`config.mk`:
```
export PLATFORM = asap7
export DESIGN_NAME = cpu_control_sequencer_flat
export DESIGN_NICKNAME = d
export VERILOG_FILES = /design/src/rtl/cpu_control_sequencer_pkg.sv /design/src/rtl/cpu_control_sequencer_if.sv /design/src/rtl/cpu_control_sequencer_reg_select_decoder.sv /design/src/rtl/cpu_control_sequencer.sv /design/src/flat_wrapper.sv
export SDC_FILE = /design/constraint.sdc
export NUM_CORES = 1
export LEC_CHECK = 0
export ABC_AREA = 1
export BUFFER_PORTS_ARGS = -buffer_cell BUFx4_ASAP7_75t_R
export CAP_MARGIN = 15
export CORE_MARGIN = 1
export CORE_UTILIZATION = 44
export CORNER = WC
export CTS_CLUSTER_DIAMETER = 25
export DETAILED_ROUTE_END_ITERATION = 12
export HOLD_SLACK_MARGIN = 10.0
export PLACE_DENSITY = 0.88
export SYNTH_ARGS = -nofsm -noshare
export SYNTH_HDL_FRONTEND = slang
export SYNTH_SLANG_ARGS = --single-unit
```
`constraint.sdc`:
```
# times in ps, capacitances in fF
create_clock -name clk -period 600 [get_ports clk]
set_input_delay 60 -clock clk [delete_from_list [all_inputs] [get_ports clk]]
set_output_delay 60 -clock clk [all_outputs]
set_load 1 [all_outputs]
```
`src/rtl/cpu_control_sequencer_pkg.sv`:
```
// rtl/cpu_control_sequencer_pkg.sv - state encodings, opcodes and IR field positions for the CPU control sequencer
package cpu_ctrl_pkg;

  typedef enum logic [3:0] {
    ST_IDLE = 4'd0,
    ST_T0   = 4'd1,
    ST_T1   = 4'd2,
    ST_T2   = 4'd3,
    ST_T3   = 4'd4,
    ST_T4   = 4'd5,
    ST_T5   = 4'd6,
    ST_T6   = 4'd7,
    ST_HALT = 4'd8
  } state_t;

  typedef enum logic [2:0] {
    CLS_ALU     = 3'd0,
    CLS_MULDIV  = 3'd1,
    CLS_NOP     = 3'd2,
    CLS_HALT    = 3'd3,
    CLS_ILLEGAL = 3'd4
  } op_class_t;

  localparam logic [4:0] OP_ADD  = 5'b00011;
  localparam logic [4:0] OP_SUB  = 5'b00100;
  localparam logic [4:0] OP_AND  = 5'b00101;
  localparam logic [4:0] OP_OR   = 5'b00110;
  localparam logic [4:0] OP_SHR  = 5'b00111;
  localparam logic [4:0] OP_SHL  = 5'b01000;
  localparam logic [4:0] OP_SHRA = 5'b01001;
  localparam logic [4:0] OP_ROR  = 5'b01010;
  localparam logic [4:0] OP_NEG  = 5'b01011;
  localparam logic [4:0] OP_NOT  = 5'b01100;
  localparam logic [4:0] OP_ROL  = 5'b01101;
  localparam logic [4:0] OP_MUL  = 5'b01110;
  localparam logic [4:0] OP_DIV  = 5'b01111;
  localparam logic [4:0] OP_NOP  = 5'b11010;
  localparam logic [4:0] OP_HALT = 5'b11011;

  localparam int OPC_HI = 31;
  localparam int RA_HI  = 26;
  localparam int RB_HI  = 22;
  localparam int RC_HI  = 18;
  localparam int REG_W  = 4;

  // Opcodes from OP_ADD through OP_ROL all share the three-step R-format path.
  function automatic op_class_t classify(input logic [4:0] op);
    if (op >= OP_ADD && op <= OP_ROL) return CLS_ALU;
    case (op)
      OP_MUL, OP_DIV: return CLS_MULDIV;
      OP_NOP:         return CLS_NOP;
      OP_HALT:        return CLS_HALT;
      default:        return CLS_ILLEGAL;
    endcase
  endfunction

endpackage

```
`src/rtl/cpu_control_sequencer_if.sv`:
```
// rtl/cpu_control_sequencer_if.sv - control strobe bundle between sequencer (master) and datapath (slave)
interface cpu_control_sequencer_if #(
  parameter int NUM_REGS = 16,
  parameter int OP_W     = 5
);
  logic [31:0]         IR;
  logic [NUM_REGS-1:0] Rin;
  logic [NUM_REGS-1:0] Rout;
  logic PCout, PCin, IncPC, MARin, MDRin, MDRout, Read, IRin;
  logic Yin, Yout, Zin, ZLOin, ZHIin, ZLowSelect, ZLOout, ZHIout;
  logic HIin, Loin;
  logic [OP_W-1:0]     ALUSelection;
  logic done, halted;

  modport master (
    input  IR,
    output Rin, Rout,
    output PCout, PCin, IncPC, MARin, MDRin, MDRout, Read, IRin,
    output Yin, Yout, Zin, ZLOin, ZHIin, ZLowSelect, ZLOout, ZHIout,
    output HIin, Loin, ALUSelection, done, halted
  );

  modport slave (
    output IR,
    input  Rin, Rout,
    input  PCout, PCin, IncPC, MARin, MDRin, MDRout, Read, IRin,
    input  Yin, Yout, Zin, ZLOin, ZHIin, ZLowSelect, ZLOout, ZHIout,
    input  HIin, Loin, ALUSelection, done, halted
  );
endinterface

```
`src/rtl/cpu_control_sequencer_reg_select_decoder.sv`:
```
// rtl/cpu_control_sequencer_reg_select_decoder.sv - 4-bit register index plus enable to one-hot select
module reg_select_decoder #(
  parameter int NUM_REGS = 16
) (
  input  logic [3:0]          idx,
  input  logic                en,
  output logic [NUM_REGS-1:0] onehot
);

  // Index wraps modulo NUM_REGS so a narrow register file never sees an all-zero select.
  always_comb begin
    onehot = '0;
    for (int i = 0; i < NUM_REGS; i++) begin
      if (en && ((int'(idx) % NUM_REGS) == i)) onehot[i] = 1'b1;
    end
  end

endmodule

```
`src/rtl/cpu_control_sequencer.sv`:
```
// rtl/cpu_control_sequencer.sv - hardwired fetch/execute control FSM; CTRL_ILLEGAL_TRAP_EN traps illegal opcodes to HALT
module cpu_control_sequencer
  import cpu_ctrl_pkg::*;
#(
  parameter int NUM_REGS = 16,
  parameter int OP_W     = 5
) (
  input  logic clk,
  input  logic clr,
  input  logic run,
  cpu_control_sequencer_if.master bus
`ifdef CTRL_ILLEGAL_TRAP_EN
  ,
  output logic illegal_op
`endif
);

  state_t     state, state_nx;
  op_class_t  cls;
  logic [OP_W-1:0]  opcode;
  logic [REG_W-1:0] ra, rb, rc, rout_idx;
  logic             rout_en, rin_en;
  logic             unused_ir;

  assign opcode    = bus.IR[OPC_HI -: OP_W];
  assign ra        = bus.IR[RA_HI -: REG_W];
  assign rb        = bus.IR[RB_HI -: REG_W];
  assign rc        = bus.IR[RC_HI -: REG_W];
  assign unused_ir = ^bus.IR[RC_HI-REG_W:0];
  assign cls       = classify(5'(opcode));

  always_ff @(posedge clk or posedge clr) begin
    if (clr) state <= ST_IDLE;
    else     state <= state_nx;
  end

  always_comb begin
    state_nx = state;
    case (state)
      ST_IDLE: if (run) state_nx = ST_T0;
      ST_T0:   state_nx = ST_T1;
      ST_T1:   state_nx = ST_T2;
      ST_T2:   state_nx = ST_T3;
      ST_T3: begin
        case (cls)
          CLS_ALU, CLS_MULDIV: state_nx = ST_T4;
          CLS_HALT:            state_nx = ST_HALT;
`ifdef CTRL_ILLEGAL_TRAP_EN
          CLS_ILLEGAL:         state_nx = ST_HALT;
`endif
          default:             state_nx = run ? ST_T0 : ST_IDLE;
        endcase
      end
      ST_T4:   state_nx = ST_T5;
      ST_T5:   state_nx = (cls == CLS_MULDIV) ? ST_T6 : (run ? ST_T0 : ST_IDLE);
      ST_T6:   state_nx = run ? ST_T0 : ST_IDLE;
      ST_HALT: state_nx = ST_HALT;
      default: state_nx = ST_IDLE;
    endcase
  end

  always_comb begin
    bus.PCout = 1'b0; bus.PCin = 1'b0; bus.IncPC = 1'b0; bus.MARin = 1'b0;
    bus.MDRin = 1'b0; bus.MDRout = 1'b0; bus.Read = 1'b0; bus.IRin = 1'b0;
    bus.Yin = 1'b0; bus.Yout = 1'b0; bus.Zin = 1'b0; bus.ZLOin = 1'b0;
    bus.ZHIin = 1'b0; bus.ZLowSelect = 1'b0; bus.ZLOout = 1'b0; bus.ZHIout = 1'b0;
    bus.HIin = 1'b0; bus.Loin = 1'b0; bus.done = 1'b0;
    bus.ALUSelection = '0;
    bus.halted = (state == ST_HALT);
    rout_en  = 1'b0;
    rout_idx = rb;
    rin_en   = 1'b0;
`ifdef CTRL_ILLEGAL_TRAP_EN
    illegal_op = 1'b0;
`endif
    case (state)
      ST_T0: begin
        bus.PCout = 1'b1; bus.MARin = 1'b1; bus.IncPC = 1'b1;
        bus.Zin = 1'b1; bus.ZLOin = 1'b1;
      end
      ST_T1: begin
        bus.ZLowSelect = 1'b1; bus.ZLOout = 1'b1; bus.PCin = 1'b1;
        bus.Read = 1'b1; bus.MDRin = 1'b1;
      end
      ST_T2: begin
        bus.MDRout = 1'b1; bus.IRin = 1'b1;
      end
      ST_T3: begin
        case (cls)
          CLS_ALU, CLS_MULDIV: begin
            rout_en = 1'b1;
            bus.Yin = 1'b1;
          end
`ifdef CTRL_ILLEGAL_TRAP_EN
          CLS_ILLEGAL: illegal_op = 1'b1;
`endif
          default: bus.done = 1'b1;
        endcase
      end
      ST_T4: begin
        rout_en  = 1'b1;
        rout_idx = rc;
        bus.Yout = 1'b1; bus.Zin = 1'b1; bus.ZLOin = 1'b1;
        bus.ZHIin = (cls == CLS_MULDIV);
        bus.ALUSelection = opcode;
      end
      ST_T5: begin
        bus.ZLowSelect = 1'b1; bus.ZLOout = 1'b1;
        // Mul/div park the low word in LO and finish in T6; ALU ops write ra here.
        if (cls == CLS_MULDIV) begin
          bus.Loin = 1'b1;
        end else begin
          rin_en   = 1'b1;
          bus.done = 1'b1;
        end
      end
      ST_T6: begin
        bus.ZHIout = 1'b1; bus.HIin = 1'b1; bus.done = 1'b1;
      end
      default: ;
    endcase
  end

  reg_select_decoder #(.NUM_REGS(NUM_REGS)) u_rout_dec (
    .idx    (rout_idx),
    .en     (rout_en),
    .onehot (bus.Rout)
  );

  reg_select_decoder #(.NUM_REGS(NUM_REGS)) u_rin_dec (
    .idx    (ra),
    .en     (rin_en),
    .onehot (bus.Rin)
  );

endmodule

```
`src/flat_wrapper.sv`:
```
// flat-port wrapper written by rule: the top's interface ports become plain ports
module cpu_control_sequencer_flat import cpu_ctrl_pkg::*;
#(
  parameter int NUM_REGS = 16,
  parameter int OP_W     = 5
)
  (clk, clr, run, bus_IR, bus_Rin, bus_Rout, bus_PCout, bus_PCin, bus_IncPC, bus_MARin, bus_MDRin, bus_MDRout, bus_Read, bus_IRin, bus_Yin, bus_Yout, bus_Zin, bus_ZLOin, bus_ZHIin, bus_ZLowSelect, bus_ZLOout, bus_ZHIout, bus_HIin, bus_Loin, bus_ALUSelection, bus_done, bus_halted);
  cpu_control_sequencer_if #(.NUM_REGS(NUM_REGS), .OP_W(OP_W)) bus_i ();
  input  logic clk;
  input  logic clr;
  input  logic run;
  input wire logic [$bits(bus_i.IR)-1:0] bus_IR;
  output wire logic [$bits(bus_i.Rin)-1:0] bus_Rin;
  output wire logic [$bits(bus_i.Rout)-1:0] bus_Rout;
  output wire logic [$bits(bus_i.PCout)-1:0] bus_PCout;
  output wire logic [$bits(bus_i.PCin)-1:0] bus_PCin;
  output wire logic [$bits(bus_i.IncPC)-1:0] bus_IncPC;
  output wire logic [$bits(bus_i.MARin)-1:0] bus_MARin;
  output wire logic [$bits(bus_i.MDRin)-1:0] bus_MDRin;
  output wire logic [$bits(bus_i.MDRout)-1:0] bus_MDRout;
  output wire logic [$bits(bus_i.Read)-1:0] bus_Read;
  output wire logic [$bits(bus_i.IRin)-1:0] bus_IRin;
  output wire logic [$bits(bus_i.Yin)-1:0] bus_Yin;
  output wire logic [$bits(bus_i.Yout)-1:0] bus_Yout;
  output wire logic [$bits(bus_i.Zin)-1:0] bus_Zin;
  output wire logic [$bits(bus_i.ZLOin)-1:0] bus_ZLOin;
  output wire logic [$bits(bus_i.ZHIin)-1:0] bus_ZHIin;
  output wire logic [$bits(bus_i.ZLowSelect)-1:0] bus_ZLowSelect;
  output wire logic [$bits(bus_i.ZLOout)-1:0] bus_ZLOout;
  output wire logic [$bits(bus_i.ZHIout)-1:0] bus_ZHIout;
  output wire logic [$bits(bus_i.HIin)-1:0] bus_HIin;
  output wire logic [$bits(bus_i.Loin)-1:0] bus_Loin;
  output wire logic [$bits(bus_i.ALUSelection)-1:0] bus_ALUSelection;
  output wire logic [$bits(bus_i.done)-1:0] bus_done;
  output wire logic [$bits(bus_i.halted)-1:0] bus_halted;
  assign bus_i.IR = bus_IR;
  assign bus_Rin = bus_i.Rin;
  assign bus_Rout = bus_i.Rout;
  assign bus_PCout = bus_i.PCout;
  assign bus_PCin = bus_i.PCin;
  assign bus_IncPC = bus_i.IncPC;
  assign bus_MARin = bus_i.MARin;
  assign bus_MDRin = bus_i.MDRin;
  assign bus_MDRout = bus_i.MDRout;
  assign bus_Read = bus_i.Read;
  assign bus_IRin = bus_i.IRin;
  assign bus_Yin = bus_i.Yin;
  assign bus_Yout = bus_i.Yout;
  assign bus_Zin = bus_i.Zin;
  assign bus_ZLOin = bus_i.ZLOin;
  assign bus_ZHIin = bus_i.ZHIin;
  assign bus_ZLowSelect = bus_i.ZLowSelect;
  assign bus_ZLOout = bus_i.ZLOout;
  assign bus_ZHIout = bus_i.ZHIout;
  assign bus_HIin = bus_i.HIin;
  assign bus_Loin = bus_i.Loin;
  assign bus_ALUSelection = bus_i.ALUSelection;
  assign bus_done = bus_i.done;
  assign bus_halted = bus_i.halted;
  cpu_control_sequencer #(.NUM_REGS(NUM_REGS), .OP_W(OP_W)) u_core (.clk(clk), .clr(clr), .run(run), .bus(bus_i));
endmodule
```
After elaboration in Yosys (flattened, before gate mapping)
Cells that the tools add are included.
{"block": "totals", "register_bits": 4, "latchBits": 0, "ramBits": 0, "rom_bits": 0, "output_inout_bits": 57, "wordCells": 149, "memories": 0}
{"block": "op_classes", "addsub": 0, "n_mul": 0, "n_div": 0, "magnitude_cmp": 2, "eq_ne": 45, "shift": 0, "n_mux": 60, "bitwise": 0, "n_reduce_logical": 41}
{"op": "== test 4 bit, second input constant", "count": 17}
{"op": "zero test 32 bit", "count": 2}
{"op": "2-to-1 mux 1 bit", "count": 49}
{"op": "== test 4 x 3 -> 1 bit, second input constant", "count": 12}
{"op": "one-hot mux 4 bit (9 select lines)", "count": 1}
{"op": "logical AND 1 bit", "count": 33}
{"op": "== test 4 x 2 -> 1 bit, second input constant", "count": 6}
{"op": "== test 4 x 1 -> 1 bit, second input constant", "count": 3}
{"op": "2-to-1 mux 4 bit", "count": 3}
{"op": "== test 5 x 4 -> 1 bit, second input constant", "count": 2}
{"op": "== test 5 bit, second input constant", "count": 2}
{"op": "one-hot mux 3 bit (3 select lines)", "count": 1}
{"op": "one-hot mux 4 bit (2 select lines)", "count": 1}
{"op": "OR reduction 2 bit", "count": 4}
{"op": "2-to-1 mux 3 bit", "count": 2}
{"op": "greater-or-equal comparator 5 x 2 -> 1 bit, second input constant", "count": 1}
{"op": "<= comparator 5 x 4 -> 1 bit, second input constant", "count": 1}
{"op": "2-to-1 mux 5 bit", "count": 1}
{"op": "zero test 4 bit", "count": 1}
{"op": "== test 3 x 1 -> 1 bit, second input constant", "count": 1}
{"op": "== test 3 x 2 -> 1 bit, second input constant", "count": 1}
{"op": "zero test 3 bit", "count": 1}
{"op": "one-hot mux 1 bit (3 select lines)", "count": 1}
{"op": "inequality test 2 bit, second input constant", "count": 1}
{"op": "one-hot mux 1 bit (2 select lines)", "count": 1}

Longest topological paths before layout
Gate-level depths: netlist of the first run.
{"block": "logic_depth", "ltp_word": 10, "depth_mapped": 7, "depth_no_buf": 7}

By module
Synthesis of the first run repeated with hierarchy kept, for this count alone.
{"block": "unflattened", "hier_cells": 145, "area_unflattened_um2": 14.799}
{"module": "cpu_control_sequencer", "instances": 1, "cells_each": 87, "area_per_inst_um2": 8.967}
{"module": "reg_select_decoder", "instances": 2, "cells_each": 29, "area_per_inst_um2": 2.916}

Worst setup path after synthesis of the first run
OpenSTA, ideal clock, no wires.
{"block": "synth_timing", "path_kind": "reg2out", "startpoint": "register u_core.state[1]", "endpoint": "output bus_Rout[0]", "arrival_ps": 398.3, "slack_ps": 141.7, "stages_incl_launch_ff": 8, "path_cell_list": "DFFASRHQNx1 INVx4 NOR2x2 NAND2x2 BUFx12f OAI21x1 NAND3x2 NOR2x1"}
{"block": "synth_between", "elab_chain_len": 5, "word_cells_on_any_way": 7, "cone_classes": "eq/ne: 2; mux: 3; reduce/logical: 2"}
{"element": "from (decl)", "line": "cpu_control_sequencer.sv:18", "text": "state_t state, state_nx;"}
{"element": "from (signal assigned)", "line": "cpu_control_sequencer.sv:34", "text": "else state <= state_nx;"}
{"element": "== test 4 x 3 -> 1 bit", "line": "cpu_control_sequencer.sv:76", "text": "case (state)"}
{"element": "2-to-1 mux 4 bit", "line": "cpu_control_sequencer.sv:76"}
{"element": "zero test 32 bit", "line": "cpu_control_sequencer_reg_select_decoder.sv:14", "text": "if (en && ((int'(idx) % NUM_REGS) == i)) onehot[i] = 1'b1;"}
{"element": "logical AND 1 bit *", "line": "cpu_control_sequencer_reg_select_decoder.sv:14"}
{"element": "2-to-1 mux 1 bit *", "line": "cpu_control_sequencer_reg_select_decoder.sv:14"}
{"element": "to (decl)", "line": "flat_wrapper.sv:14", "text": "output wire logic [$bits(bus_i.Rout)-1:0] bus_Rout;"}
Mark *: on every way between the ends. The rest lies on a longest branch, timed or not.

Worst setup path after layout of the first run
{"block": "layout_timing", "startpoint": "register u_core.state[0]", "endpoint": "output bus_Rout[11]"}
{"block": "layout_between", "elab_chain_len": 5, "word_cells_on_any_way": 7, "cone_classes": "eq/ne: 3; mux: 3; reduce/logical: 1"}
{"element": "== test 4 x 3 -> 1 bit", "line": "cpu_control_sequencer.sv:76"}
{"element": "2-to-1 mux 4 bit", "line": "cpu_control_sequencer.sv:76"}
{"element": "== test 4 bit", "line": "cpu_control_sequencer_reg_select_decoder.sv:14"}
{"element": "logical AND 1 bit *", "line": "cpu_control_sequencer_reg_select_decoder.sv:14"}
{"element": "2-to-1 mux 1 bit *", "line": "cpu_control_sequencer_reg_select_decoder.sv:14"}
Marked as above.

==> results of run 1 <==
power by group through the flow:
stage | logic, W | registers (W) | clock network [W]
floorplan | 0.0000631 | 0.0000124 | 0
global placement | 0.0000849 | 0.0000129 | 0
detailed placement | 0.0000855 | 0.0000130 | 0
CTS | 0.0000856 | 0.0000129 | 0.00000636
global route | 0.0000928 | 0.0000126 | 0.00000667
finish | 0.0000883 | 0.0000124 | 0.00000627
per-layer routing:
layer | GRT usage | part of all wire
M3 | 0.141 | 0.45
M7 | 0 | 0
M5 | 0.0367 | 0.087
M4 | 0.0362 | 0.11
M6 | 0 | 0
M2 | 0.143 | 0.34
critical path, stage by stage, from the launching register on:
cell and delay, ps:
DFFASRHQNx1 122, NOR2x2 62, NAND2x2 46, BUFx2 57, NAND2x1 27, OAI21x1 26, NAND2x1 45, NOR2x1 29
BUFx4 44
cell type report:
| cell class | count | area [sq um] | share of cell area |
|---|---|---|---|
| multi-input combinational | 114 | 13.3 | 0.516 |
| timing repair buffer | 82 | 8.19 | 0.319 |
| sequential | 4 | 1.52 | 0.0591 |
| tap | 44 | 1.28 | 0.0500 |
| inverter | 22 | 1.02 | 0.0398 |
| clock buffer | 3 | 0.219 | 0.00852 |
| tie | 4 | 0.175 | 0.00682 |
through the flow:
stage / instances / hold slack (ps) / utilization / instance area (sq um) / power, W
finish: 273 / 32.9 / 0.702 / 25.7 / 0.000107
global route: 273 / 32.2 / 0.702 / 25.7 / 0.000112
CTS: 269 / 32.1 / 0.694 / 25.4 / 0.000105
detailed placement: 266 / 85.7 / 0.688 / 25.2 / 0.0000985
global placement: 266 / 85.5 / 0.688 / 25.2 / 0.0000977
floorplan: 155 / 44.6 / - / 17.0 / 0.0000755
worst paths after layout:
kind	start	endpoint
min	clr	u_core.state[0]
min in group clk	run	u_core.state[0]
max reg2reg	u_core.state[1]	u_core.state[2]
min reg2reg	u_core.state[1]	u_core.state[0]
max in group asynchronous	clr	u_core.state[1]
max	u_core.state[0]	bus_Rout[11]
kinds of logic (layout without fill, tap and decap cells):
logic type	Yosys count	in the layout	synth area share
AND/OR/NAND/NOR	98	98	0.679
AO/OA/AOI/OAI	16	16	0.107
other	1	4	0.00260
flip-flops	4	4	0.0900
buffers and inverters	33	107	0.121
layout by cell type, fill, tap and decap left out, drive strengths merged:
master and n:
BUF 85, OR3 2, AO21 2, NAND2 26, AND3 9, NOR2 27
TIEHI 4, NAND3 12, OAI21 13, NOR3 16, AND2 6, INV 22
AOI21 1, DFFASRHQN 4
==> metrics.yaml, run 1 <==
clock_network:
  tritoncts.num_buffers: 3
  cts_root_buf: "BUFx2"
  cts_setup_buffers: 0
  clkTransAtPathRegs_ps: 14
  worstSkewPairLatency_ps: 50
  htreeDepth: 1
  hold_buffers: 0
  cts_tree: "done"
  cts_resized: 0
  cts_sinks: 4
  cts_buffer_depth: 2
logic_synthesis:
  synth-async-reset-ratio: 1.00
  ys_top_cells_by_area: "NOR3x1 15%, NAND2x1 13%, NOR2x1 13%"
  yosysUniqueCellTypes: 21
  syn_area_sq_um: 16.9
  synth.ff_latch_count: 4
  syn-instance-count: 152
  ys.flop_type: "DFFASRHQNx1"
  synth_common_cells: "25 x NAND2x1, 25 x NOR2x1, 20 x INVx1"
  ys_warn_count: 1
  yosysTopAreaCell: "NOR3x1"
  avgSynthCellArea_sq_um: 0.111
  yosysTopAreaCellShare: 0.152
  seq_area_frac_synth: 0.0900
sta:
  finalWorstSetupSlack_ps: 27.8
  clock_skew_ps: 2.11
  worst_slew_pin_slew_ps: 189
  rsz0062_at_grt: "no"
  fmax_mhz: 1750
  fin_crit_ps: 572
  relSlewSlack: 0.408
  hold_viol_final: 0
  fin_crit_sh: 0.954
  slew_viol_final: 0
  finalSetupViolations: 0
  tns_ps: 0
final_layout:
  reg_top3: "u_core.state (4)"
  area_delta_synth_final_pct: 52.3
  fin_nets: 266
  drive_gt1_frac: 0.441
  nFillCells: 214
  largest_reg_flops: 4
  top_register: "u_core.state"
  diodes: 0
worst_setup_path:
  end_kind: "primary output"
  crit_path_start_kind: "flop"
  r2r_cells: 5
  worst-setup-path-type: "flop to primary output"
  arrival_ps: 512
  cp.required_ps: 540
  rrSetupSlack_ps: 201
  critPathMaxFanout: 10
flow_run:
  max_cap_violations: 0
detailed_routing:
  m3_length_um: 176
  num_vias: 1526
  drtPass1Iterations: 2
  drt_iter0_markers: 14
  routedWlPerCell_um: 1.44
  wl_m2_um: 135
  ant_nets: 0
  wl_um: 392
  drc: 0
  wl_m4_um: 44
  viasPerCell: 5.59
die:
  ioPinCount: 92
  die_y_um: 8.19
  coreArea_sq_um: 36.6
  die_w_um: 8.19
  design.die.area_sq_um: 67.1
  initial_core_util: 0.461
  rows: 22
global_routing:
  grt_overflow: 0
  grt_max_degree: 18
  grt_pass1_vias: 1435
  grt_pass1_wl_um: 629
  grt_usage: 0.0726
power_and_ir_drop:
  pwr-share-comb: 0.826
  p_sw_frac: 0.514
  ir_worst_vdd_mv: 1.67
  leakagePower_nw: 390
  sequentialPowerShare: 0.116
  internal_power_w: 0.0000516
  powerDensity_nw_per_um2: 4170
  p_sw_w: 0.0000550
  clockPowerShare: 0.059
status:
  status: "finished, final reports clean"
place:
  pre_cts_ws_ps: 64.4
  dp_hpwl_um: 357
  place.gp.congestion: 0.500
  io_buffers: 76
hold_path:
  hold_path.class: "input pin to async pin"
(Power assumes the default switching activity.)
==> run 2, diff against run 1 <==
- GPL_TIMING_DRIVEN: unset -> 0
- MAX_ROUTING_LAYER: unset -> M5
==> metrics.yaml, run 2 (same netlist as run 1, synthesis figures left out) <==
final_layout:
  drive_gt1_frac: 0.455  # was 0.441
  fin_cells: 279  # was 273
  final_cell_mix: "76 x BUFx4, 25 x NAND2x1, 25 x NOR2x1"  # unchanged
  area_delta_synth_final_pct: 56.6  # was 52.3%
  nFillCells: 204  # was 214
  final_common_cell: "BUFx4"  # unchanged
  top_register: "u_core.state"  # unchanged
  largest_reg_flops: 4  # unchanged
  fin_area_sq_um: 26.4  # was 25.7 sq um
  diodes: 0  # unchanged
  reg_top3: "u_core.state (4)"  # unchanged
  fin_nets: 272  # was 266
detailed_routing:
  wl_um: 405  # was 392 um
  routedWlPerCell_um: 1.45  # was 1.44 um
  drc: 0  # unchanged
  num_vias: 1588  # was 1526
  drtPass1Iterations: 1  # was 2
  viasPerCell: 5.69  # was 5.59
  drt_iter0_markers: 0  # was 14
  ant_nets: 0  # unchanged
place:
  dp_hpwl_um: 376  # was 357 um
  numPlacedInstances: 275  # was 266
  dpl_cell_area_sq_um: 26.0  # was 25.2 sq um
  place.gp.congestion: 0.549  # was 0.500
  io_buffers: 76  # unchanged
clock_network:
  tritoncts.num_buffers: 3  # unchanged
  cts_setup_buffers: 0  # unchanged
  cts_tree: "done"  # unchanged
  htreeDepth: 1  # unchanged
  cts_sinks: 4  # unchanged
  worstSkewPairLatency_ps: 50  # about the same
  hold_buffers: 0  # unchanged
  cts_root_buf: "BUFx2"  # unchanged
  clkTransAtPathRegs_ps: 16  # was 14 ps
  cts_resized: 0  # unchanged
  cts_buffer_depth: 2  # unchanged
power_and_ir_drop:
  leakagePower_nw: 415  # was 390 nW
  ir_worst_vdd_mv: 1.71  # was 1.67 mV
  powerDensity_nw_per_um2: 4290  # was 4170 nW/um^2
global_routing:
  grt_usage: 0.0990  # was 0.0726
  grt_overflow: 0  # unchanged
  grt_pass1_wl_um: 655  # was 629 um
  grt_pass1_vias: 1478  # was 1435
  grt_max_degree: 11  # was 18
die:
  design.die.area_sq_um: 67.1  # unchanged
  die_y_um: 8.19  # unchanged
  die_w_um: 8.19  # unchanged
  ioPinCount: 92  # unchanged
  coreArea_sq_um: 36.6  # unchanged
  rows: 22  # unchanged
  initial_core_util: 0.461  # unchanged
sta:
  slew_viol_final: 0  # unchanged
  fin_crit_sh: 0.946  # was 0.954
  hold_viol_final: 0  # unchanged
  fmax_mhz: 1760  # was 1750 MHz
  tns_ps: 0  # unchanged
  rsz0062_at_grt: "no"  # unchanged
  worst_slew_pin_slew_ps: 104  # was 189 ps
  relSlewSlack: 0.674  # was 0.408
  finalSetupViolations: 0  # unchanged
  fin_crit_ps: 568  # was 572 ps
  clock_skew_ps: 2.77  # was 2.11 ps
worst_setup_path:
  arrival_ps: 508  # was 512 ps
  worst-setup-path-type: "flop to primary output"  # unchanged
  crit_path_start_kind: "flop"  # unchanged
  cp.required_ps: 540  # about the same
  end_kind: "primary output"  # unchanged
  critPathMaxFanout: 10  # unchanged
hold_path:
  hold_path.class: "input pin to async pin"  # unchanged
status:
  status: "finished, final reports clean"  # unchanged
flow_run:
  max_cap_violations: 0  # unchanged
==> run 2: changes by cell type in the layout (fill, tap and decap cells not counted), sizes merged <==
cell  delta
BUF      +6
==> run 2: worst max-delay path, stage by stage (launching register included) <==
cell	delay (ps)
DFFASRHQNx1	110
INVx2	34
NOR2x2	35
BUFx3	60
NAND3x2	62
BUFx3	73
NOR3x1	28
BUFx4	48
==> run 2: final timing paths <==
kind / cells past startpoint / startpoint / slack (ps) / endpoint
min in group clk: 4 / run / 76 / u_core.state[0]
max reg2reg: 7 / u_core.state[1] / 195 / u_core.state[2]
max: 7 / u_core.state[3] / 32 / bus_Rin[8]
min: 2 / clr / 34 / u_core.state[0]
max in group asynchronous: 2 / clr / 549 / u_core.state[1]
min reg2reg: 3 / u_core.state[1] / 144 / u_core.state[0]
==> run 2: where the power goes <==
part / switching [W] / internal (W) / total, W
combinational: 0.0000503 / 0.0000433 / 0.0000940
clock: 0.00000238 / 0.00000391 / 0.00000629
sequential: 0.00000415 / 0.00000869 / 0.0000128
==> run 2: per-layer routing <==
| layer | GRT usage | up-vias | wire (um) |
|---|---|---|---|
| M7 | - | - | 0 |
| M6 | - | 0 | 0 |
| M5 | 0.0380 | 0 | 33 |
| M4 | 0.0319 | 51 | 34 |
| M3 | 0.150 | 107 | 190 |
| M2 | 0.153 | 795 | 147 |
| M1 | - | 635 | - |
==> run 2: area by class of cell <==
| type | count | area [sq um] | share of cell area |
|---|---|---|---|
| Clock buffer | 3 | 0.219 | 0.00829 |
| Tie cell | 4 | 0.175 | 0.00663 |
| Multi-Input combinational cell | 114 | 13.3 | 0.502 |
| Timing Repair Buffer | 77 | 7.90 | 0.299 |
| Tap cell | 44 | 1.28 | 0.0486 |
| Sequential cell | 4 | 1.52 | 0.0575 |
| Buffer | 11 | 1.02 | 0.0387 |
| Inverter | 22 | 1.02 | 0.0387 |
==> run 2: stage by stage <==
step                      power [W]   util  setup slack, ps  hold WS (ps)
after floorplan           0.0000755      -              142          44.6
after global placement     0.000105  0.712             68.2          85.9
after detailed placement   0.000106  0.712             64.3          87.4
after CTS                  0.000113  0.718             9.02          33.5
after global routing       0.000118  0.722             13.7          32.1
final                      0.000113  0.722             32.3          34.1
